<file path="src/rtl/instr_decode_stage.sv">
// Decoupled instruction decode: raw instruction in, registered control bundle out.
// Latency: 1 cycle from accept to dec_valid; sustains 1 instruction per cycle.
// Backpressure: a 1-entry skid register absorbs one decode while execute stalls; instr_ready drops once it is full.
module instr_decode_stage #(
  parameter int INSTR_BITS    = 16,
  parameter int REG_ADDR_BITS = 4,
  parameter int IMM_BITS      = 8,
  parameter int DATA_BITS     = 16,
  parameter int SIGN_EXT_IMM  = 0,
  parameter int COUNT_BITS    = 16
) (
  input  logic                     clk,
  input  logic                     reset,
  input  logic                     instr_valid,
  output logic                     instr_ready,
  input  logic [INSTR_BITS-1:0]    instr,
  input  logic                     flush,
  output logic                     dec_valid,
  input  logic                     dec_ready,
  output logic [REG_ADDR_BITS-1:0] dec_rd_addr,
  output logic [REG_ADDR_BITS-1:0] dec_rs_addr,
  output logic [REG_ADDR_BITS-1:0] dec_rt_addr,
  output logic [2:0]               dec_nzp,
  output logic [DATA_BITS-1:0]     dec_imm,
  output logic                     dec_reg_write_en,
  output logic                     dec_alu_out_mux,
  output logic                     dec_mem_read_en,
  output logic                     dec_mem_write_en,
  output logic                     dec_nzp_write_en,
  output logic                     dec_pc_mux,
  output logic                     dec_ret,
  output logic [1:0]               dec_alu_arith_mux,
  output logic [1:0]               dec_reg_input_mux,
  output logic                     dec_illegal,
  output logic                     err_illegal,
  input  logic                     err_clear,
  output logic [COUNT_BITS-1:0]    decode_count
);

  typedef struct packed {
    logic [REG_ADDR_BITS-1:0] rd;
    logic [REG_ADDR_BITS-1:0] rs;
    logic [REG_ADDR_BITS-1:0] rt;
    logic [2:0]               nzp;
    logic [DATA_BITS-1:0]     imm;
    logic                     reg_write_en;
    logic                     alu_out_mux;
    logic                     mem_read_en;
    logic                     mem_write_en;
    logic                     nzp_write_en;
    logic                     pc_mux;
    logic                     ret;
    logic [1:0]               alu_arith_mux;
    logic [1:0]               reg_input_mux;
    logic                     illegal;
  } bundle_t;

  localparam int RD_MSB = INSTR_BITS - 5;
  localparam int RS_MSB = RD_MSB - REG_ADDR_BITS;
  localparam int RT_MSB = RS_MSB - REG_ADDR_BITS;

  bundle_t                 dec_new;
  bundle_t                 out_q, out_d;
  bundle_t                 skid_q, skid_d;
  logic                    out_vld_q, out_vld_d;
  logic                    skid_vld_q, skid_vld_d;
  logic                    err_q, err_d;
  logic [COUNT_BITS-1:0]   count_q, count_d;
  logic [3:0]              op;
  logic signed [IMM_BITS-1:0] imm_s;
  logic                    accept;
  logic                    pop;

  // Skid full means the next decode has nowhere to go; flush and reset also refuse new work.
  assign instr_ready = !skid_vld_q && !flush && !reset;
  assign accept      = instr_valid && instr_ready;
  assign pop         = out_vld_q && dec_ready && !flush;

  assign op    = instr[INSTR_BITS-1 -: 4];
  assign imm_s = instr[IMM_BITS-1:0];

  // Combinational decode of the incoming raw instruction into a control bundle.
  always_comb begin
    dec_new     = '0;
    dec_new.rd  = instr[RD_MSB -: REG_ADDR_BITS];
    dec_new.rs  = instr[RS_MSB -: REG_ADDR_BITS];
    dec_new.rt  = instr[RT_MSB -: REG_ADDR_BITS];
    dec_new.nzp = instr[RD_MSB -: 3];
    if (SIGN_EXT_IMM != 0) begin
      dec_new.imm = DATA_BITS'(imm_s);
    end else begin
      dec_new.imm = DATA_BITS'(instr[IMM_BITS-1:0]);
    end
    case (op)
      4'h1: dec_new.pc_mux = 1'b1;
      4'h2: begin
        dec_new.nzp_write_en = 1'b1;
        dec_new.alu_out_mux  = 1'b1;
      end
      4'h3, 4'h4, 4'h5, 4'h6: begin
        dec_new.reg_write_en  = 1'b1;
        dec_new.reg_input_mux = 2'b00;
        dec_new.alu_arith_mux = 2'(op - 4'h3);
      end
      4'h7: begin
        dec_new.mem_read_en   = 1'b1;
        dec_new.reg_write_en  = 1'b1;
        dec_new.reg_input_mux = 2'b10;
      end
      4'h8: dec_new.mem_write_en = 1'b1;
      4'h9: begin
        dec_new.reg_write_en  = 1'b1;
        dec_new.reg_input_mux = 2'b01;
      end
      4'hA, 4'hB, 4'hC, 4'hD, 4'hE: dec_new.illegal = 1'b1;
      4'hF: dec_new.ret = 1'b1;
      default: ;
    endcase
  end

  // Next state of the output/skid pair; skid always drains into OUT before new decodes, preserving order.
  always_comb begin
    out_d      = out_q;
    skid_d     = skid_q;
    out_vld_d  = out_vld_q;
    skid_vld_d = skid_vld_q;
    if (flush) begin
      out_vld_d  = 1'b0;
      skid_vld_d = 1'b0;
    end else if (!out_vld_q || pop) begin
      if (skid_vld_q) begin
        out_d      = skid_q;
        out_vld_d  = 1'b1;
        skid_vld_d = 1'b0;
        if (accept) begin
          skid_d     = dec_new;
          skid_vld_d = 1'b1;
        end
      end else if (accept) begin
        out_d     = dec_new;
        out_vld_d = 1'b1;
      end else begin
        out_vld_d = 1'b0;
      end
    end else if (accept) begin
      skid_d     = dec_new;
      skid_vld_d = 1'b1;
    end
  end

  // Sticky error (set wins over clear) and saturating consumed-bundle counter.
  always_comb begin
    err_d   = err_q;
    count_d = count_q;
    if (err_clear) begin
      err_d = 1'b0;
    end
    if (pop && out_q.illegal) begin
      err_d = 1'b1;
    end
    if (pop && (count_q != {COUNT_BITS{1'b1}})) begin
      count_d = count_q + 1'b1;
    end
  end

  // State registers, cleared asynchronously so outputs go quiet without a clock.
  always_ff @(posedge clk or posedge reset) begin
    if (reset) begin
      out_q      <= '0;
      skid_q     <= '0;
      out_vld_q  <= 1'b0;
      skid_vld_q <= 1'b0;
      err_q      <= 1'b0;
      count_q    <= '0;
    end else begin
      out_q      <= out_d;
      skid_q     <= skid_d;
      out_vld_q  <= out_vld_d;
      skid_vld_q <= skid_vld_d;
      err_q      <= err_d;
      count_q    <= count_d;
    end
  end

  assign dec_valid         = out_vld_q;
  assign dec_rd_addr       = out_q.rd;
  assign dec_rs_addr       = out_q.rs;
  assign dec_rt_addr       = out_q.rt;
  assign dec_nzp           = out_q.nzp;
  assign dec_imm           = out_q.imm;
  assign dec_reg_write_en  = out_q.reg_write_en;
  assign dec_alu_out_mux   = out_q.alu_out_mux;
  assign dec_mem_read_en   = out_q.mem_read_en;
  assign dec_mem_write_en  = out_q.mem_write_en;
  assign dec_nzp_write_en  = out_q.nzp_write_en;
  assign dec_pc_mux        = out_q.pc_mux;
  assign dec_ret           = out_q.ret;
  assign dec_alu_arith_mux = out_q.alu_arith_mux;
  assign dec_reg_input_mux = out_q.reg_input_mux;
  assign dec_illegal       = out_q.illegal;
  assign err_illegal       = err_q;
  assign decode_count      = count_q;

endmodule

</file>
<file path="config.mk">
export PLATFORM = asap7
export DESIGN_NAME = instr_decode_stage
export DESIGN_NICKNAME = d
export VERILOG_FILES = /design/src/rtl/instr_decode_stage.sv
export SDC_FILE = /design/constraint.sdc
export NUM_CORES = 1
export LEC_CHECK = 0
export BUFFER_PORTS_ARGS = -buffer_cell BUFx2_ASAP7_75t_R
export CELL_PAD_IN_SITES_DETAIL_PLACEMENT = 0
export CELL_PAD_IN_SITES_GLOBAL_PLACEMENT = 1
export CORE_ASPECT_RATIO = 0.8
export CORE_MARGIN = 1
export CORE_UTILIZATION = 45
export CORNER = WC
export CTS_CLUSTER_DIAMETER = 50
export DETAILED_ROUTE_END_ITERATION = 7
export GPL_ROUTABILITY_DRIVEN = 0
export GPL_TIMING_DRIVEN = 0
export PLACE_DENSITY_LB_ADDON = 0.15
export SLEW_MARGIN = 15
export SYNTH_ARGS = -nofsm -noshare
export SYNTH_HDL_FRONTEND = slang
export SYNTH_SLANG_ARGS = --single-unit
</file>
<file path="constraint.sdc">
# times in ps, capacitances in fF
create_clock -name clk -period 920 [get_ports clk]
set_clock_uncertainty 15 [all_clocks]
set_input_delay 0 -clock clk [delete_from_list [all_inputs] [get_ports clk]]
set_output_delay 0 -clock clk [all_outputs]
set_load 2 [all_outputs]
</file>
==> impl_metrics.tcl <==
set metrics [dict create \
    start_util_pct 46.68 \
    setup-tns-final_ps 0 \
    hp-class "input pin to flip-flop" \
    maxSlewHeadroom_pct 60.26 \
    synth_top_area_cell "DFFASRHQNx1" \
    grt_use_total_pct 8.694 \
    synth_seq_cells 63 \
    netlist_instances 360 \
    synth_common_cells "DFFASRHQNx1, INVx1, BUFx2" \
    cp-start-kind "flip-flop" \
    drt_first_pass_iters 4 \
    async_flop_share_pct 100.0 \
    place_ws_ps 448.6 \
    cts_resized 0 \
    gr-total-overflow 0 \
    multi_input_area_sq_um 20.79 \
    required_ps 964 \
    setup_viol 0 \
    drtIter0Drc 61 \
    rrSetupSlack_ps 391 \
    numCtsBuffers 9 \
    grt_max_degree 25 \
    r2r_end "skid_q[6]" \
    cp-endpoint "skid_q[6]" \
    crit_path_start "dec_valid" \
    hpwl_microns 792.4 \
    clk_latency_ps 90 \
    reg2reg_depth 8 \
    r2r_start "dec_valid" \
    grt_pass1_wl_microns 1798 \
    via_count 4078 \
    num_rows 34 \
    period_share_pct 57.49 \
    rsz0062_at_grt "no" \
    finalHoldViolations 0 \
    max_freq_mhz 1891 \
    fin_util_pct 62.83 \
    core-area_sq_um 108.6 \
    final_max_slew_viol_count 0 \
    cts_tree "built" \
    totalWireLength_microns 1101 \
    n_antenna_cell 0 \
    synth_area_leaders "DFFASRHQNx1, BUFx2, OA21x2" \
    ant_nets 0 \
    p_leak_uw 0.6932 \
    regArea_sq_um 23.88 \
    area_growth_pct 34.58 \
    synth_most_common_cell "DFFASRHQNx1" \
    endpoint_kind "flip-flop" \
    dieArea_sq_um 159.3 \
    drv_cap 0 \
    synth_area_per_cell_sq_um 0.1408 \
    io_pins 84 \
    critPathKind "flip-flop to flip-flop" \
    die_y_microns 11.49 \
    cts.clk_slew.worst_paths_ps 31 \
    clock_sinks 63 \
    finalNetCount 601 \
    outcome "finished clean" \
    hold_ws_ps 2.925 \
    synth_area_sq_um 50.68 \
    tightest_slew_ps 127.2 \
    synth_top_area_share_pct 47.12 \
    drc_errors 0 \
    irDropWorstVdd_mv 0.7423 \
    cts_root_buf "BUFx4" \
    holdCritStartpoint "instr[11]" \
    yosysSeqAreaShare_pct 47.12 \
    layout-drive-gt1-share_pct 44.52 \
    cts_buffer_depth 2 \
    yosysWarnings 1 \
    die_w_microns 13.86 \
    synth_ff_type "DFFASRHQNx1" \
    wl_per_cell_microns 1.689 \
    synth_cell_types 31 \
    layout_setup_ws_ps 391.1 \
    power_density_nw_per_um2 2990 \
    period_needed_ps 528.9 \
    vias_per_cell 6.255 \
    n_fill_cell 621 \
    cts.htree.levels 3 \
    io_buffers 73 \
    crit_arrival_ps 573 \
    worst-path-max-fanout 10 \
    first_global_vias 3814 \
]
## metrics by stage
stage / power (uW) / cells / cell area [sq um]
final: 204.0 / 652 / 68.21
after CTS: 205.1 / 652 / 68.21
after floorplan: 130.2 / 429 / 53.70
after global placement: 148.3 / 570 / 61.00
after global routing: 211.1 / 652 / 68.21
after detailed placement: 149.5 / 572 / 61.62
## routing by layer
metal / vias up / wire length (microns) / track usage, %
M1: 1545 / - / -
M2: 2190 / 408 / 19.62
M3: 281 / 526 / 16.93
M4: 62 / 117 / 3.335
M5: 0 / 48 / 2.970
M6: 0 / 0 / 0
M7: - / 0 / 0
## registers in the layout (all words and copies together), names as in the netlist
signal and cells:
skid_vld_q 1, decode_count 16, dec_rs_addr 3, dec_alu_out_mux 1, dec_alu_arith_mux 2, dec_rd_addr 3, dec_ret 1, dec_reg_write_en 1
dec_mem_read_en 1, dec_valid 1, dec_pc_mux 1, dec_illegal 1, dec_rt_addr 3, dec_reg_input_mux 1, dec_mem_write_en 1, err_illegal 1
skid_q 22, dec_nzp 1, dec_imm 2
## timing repair
action | 4_1_cts | 5_1_grt
setup buffers | 0 | 0
endpoints found under the hold margin | 79 | 0
hold buffers | 64 | 0
## how the worst min path moves through the flow
stage	end	slack [ps]	depth (start not counted)
2_1_floorplan	err_illegal	-25	1
3_3_place_gp	err_illegal	2	2
3_5_place_dp	err_illegal	1	2
4_1_cts	skid_q[0]	0.7	5
5_1_grt	skid_q[0]	2	5
6_report	dec_nzp[2]	3	6
## worst max-delay path, cell delays in order, from the launching register on
cell and delay (ps):
DFFASRHQNx1 117, OR2x2 52, OR5x1 74, BUFx2 42
BUFx2 57, OR4x1 65, BUFx2 33, OAI21x1 11
BUFx2 31
## power by group
| group | internal [uW] | total, uW | switching, uW |
|---|---|---|---|
| sequential | 73.7 | 84.7 | 10.9 |
| clock | 29.2 | 50.9 | 21.7 |
| combinational | 36.1 | 68.4 | 31.8 |
## area by class of cell
class / instances / share of cell area, %
timing repair buffer: 139 / 15.50
clock buffer: 15 / 2.715
buffer: 46 / 5.280
sequential: 63 / 35.01
tap: 68 / 2.907
multi-input combinational: 196 / 30.48
tie: 71 / 4.553
inverter: 53 / 3.442
clock inverter: 1 / 0.1069
## cells by family (layout without fill, tap and decap cells)
logic type      after synthesis  after routing  share of synthesized area (%)
flops                        63             63                          47.12
other cells                   2             71                         0.1726
xor+xnor                     13             13                          4.229
buf+inv                      99            254                          11.68
compound gates               57             57                          12.37
simple gates                126            126                          24.42
## cell usage in the layout (no fill, tap or decap), drive strengths merged, types with 4 or more instances in the layout
cell type  count
BUF          200
DFFASRHQN     63
TIEHI         63
INV           54
OA21          30
NOR2          26
OR5           25
NAND2         18
OAI21         17
AND2          13
OR3           13
OR4           12
XNOR2         12
AND4           8
TIELO          8
AND3           4
Power figures use the tool's default switching activity.
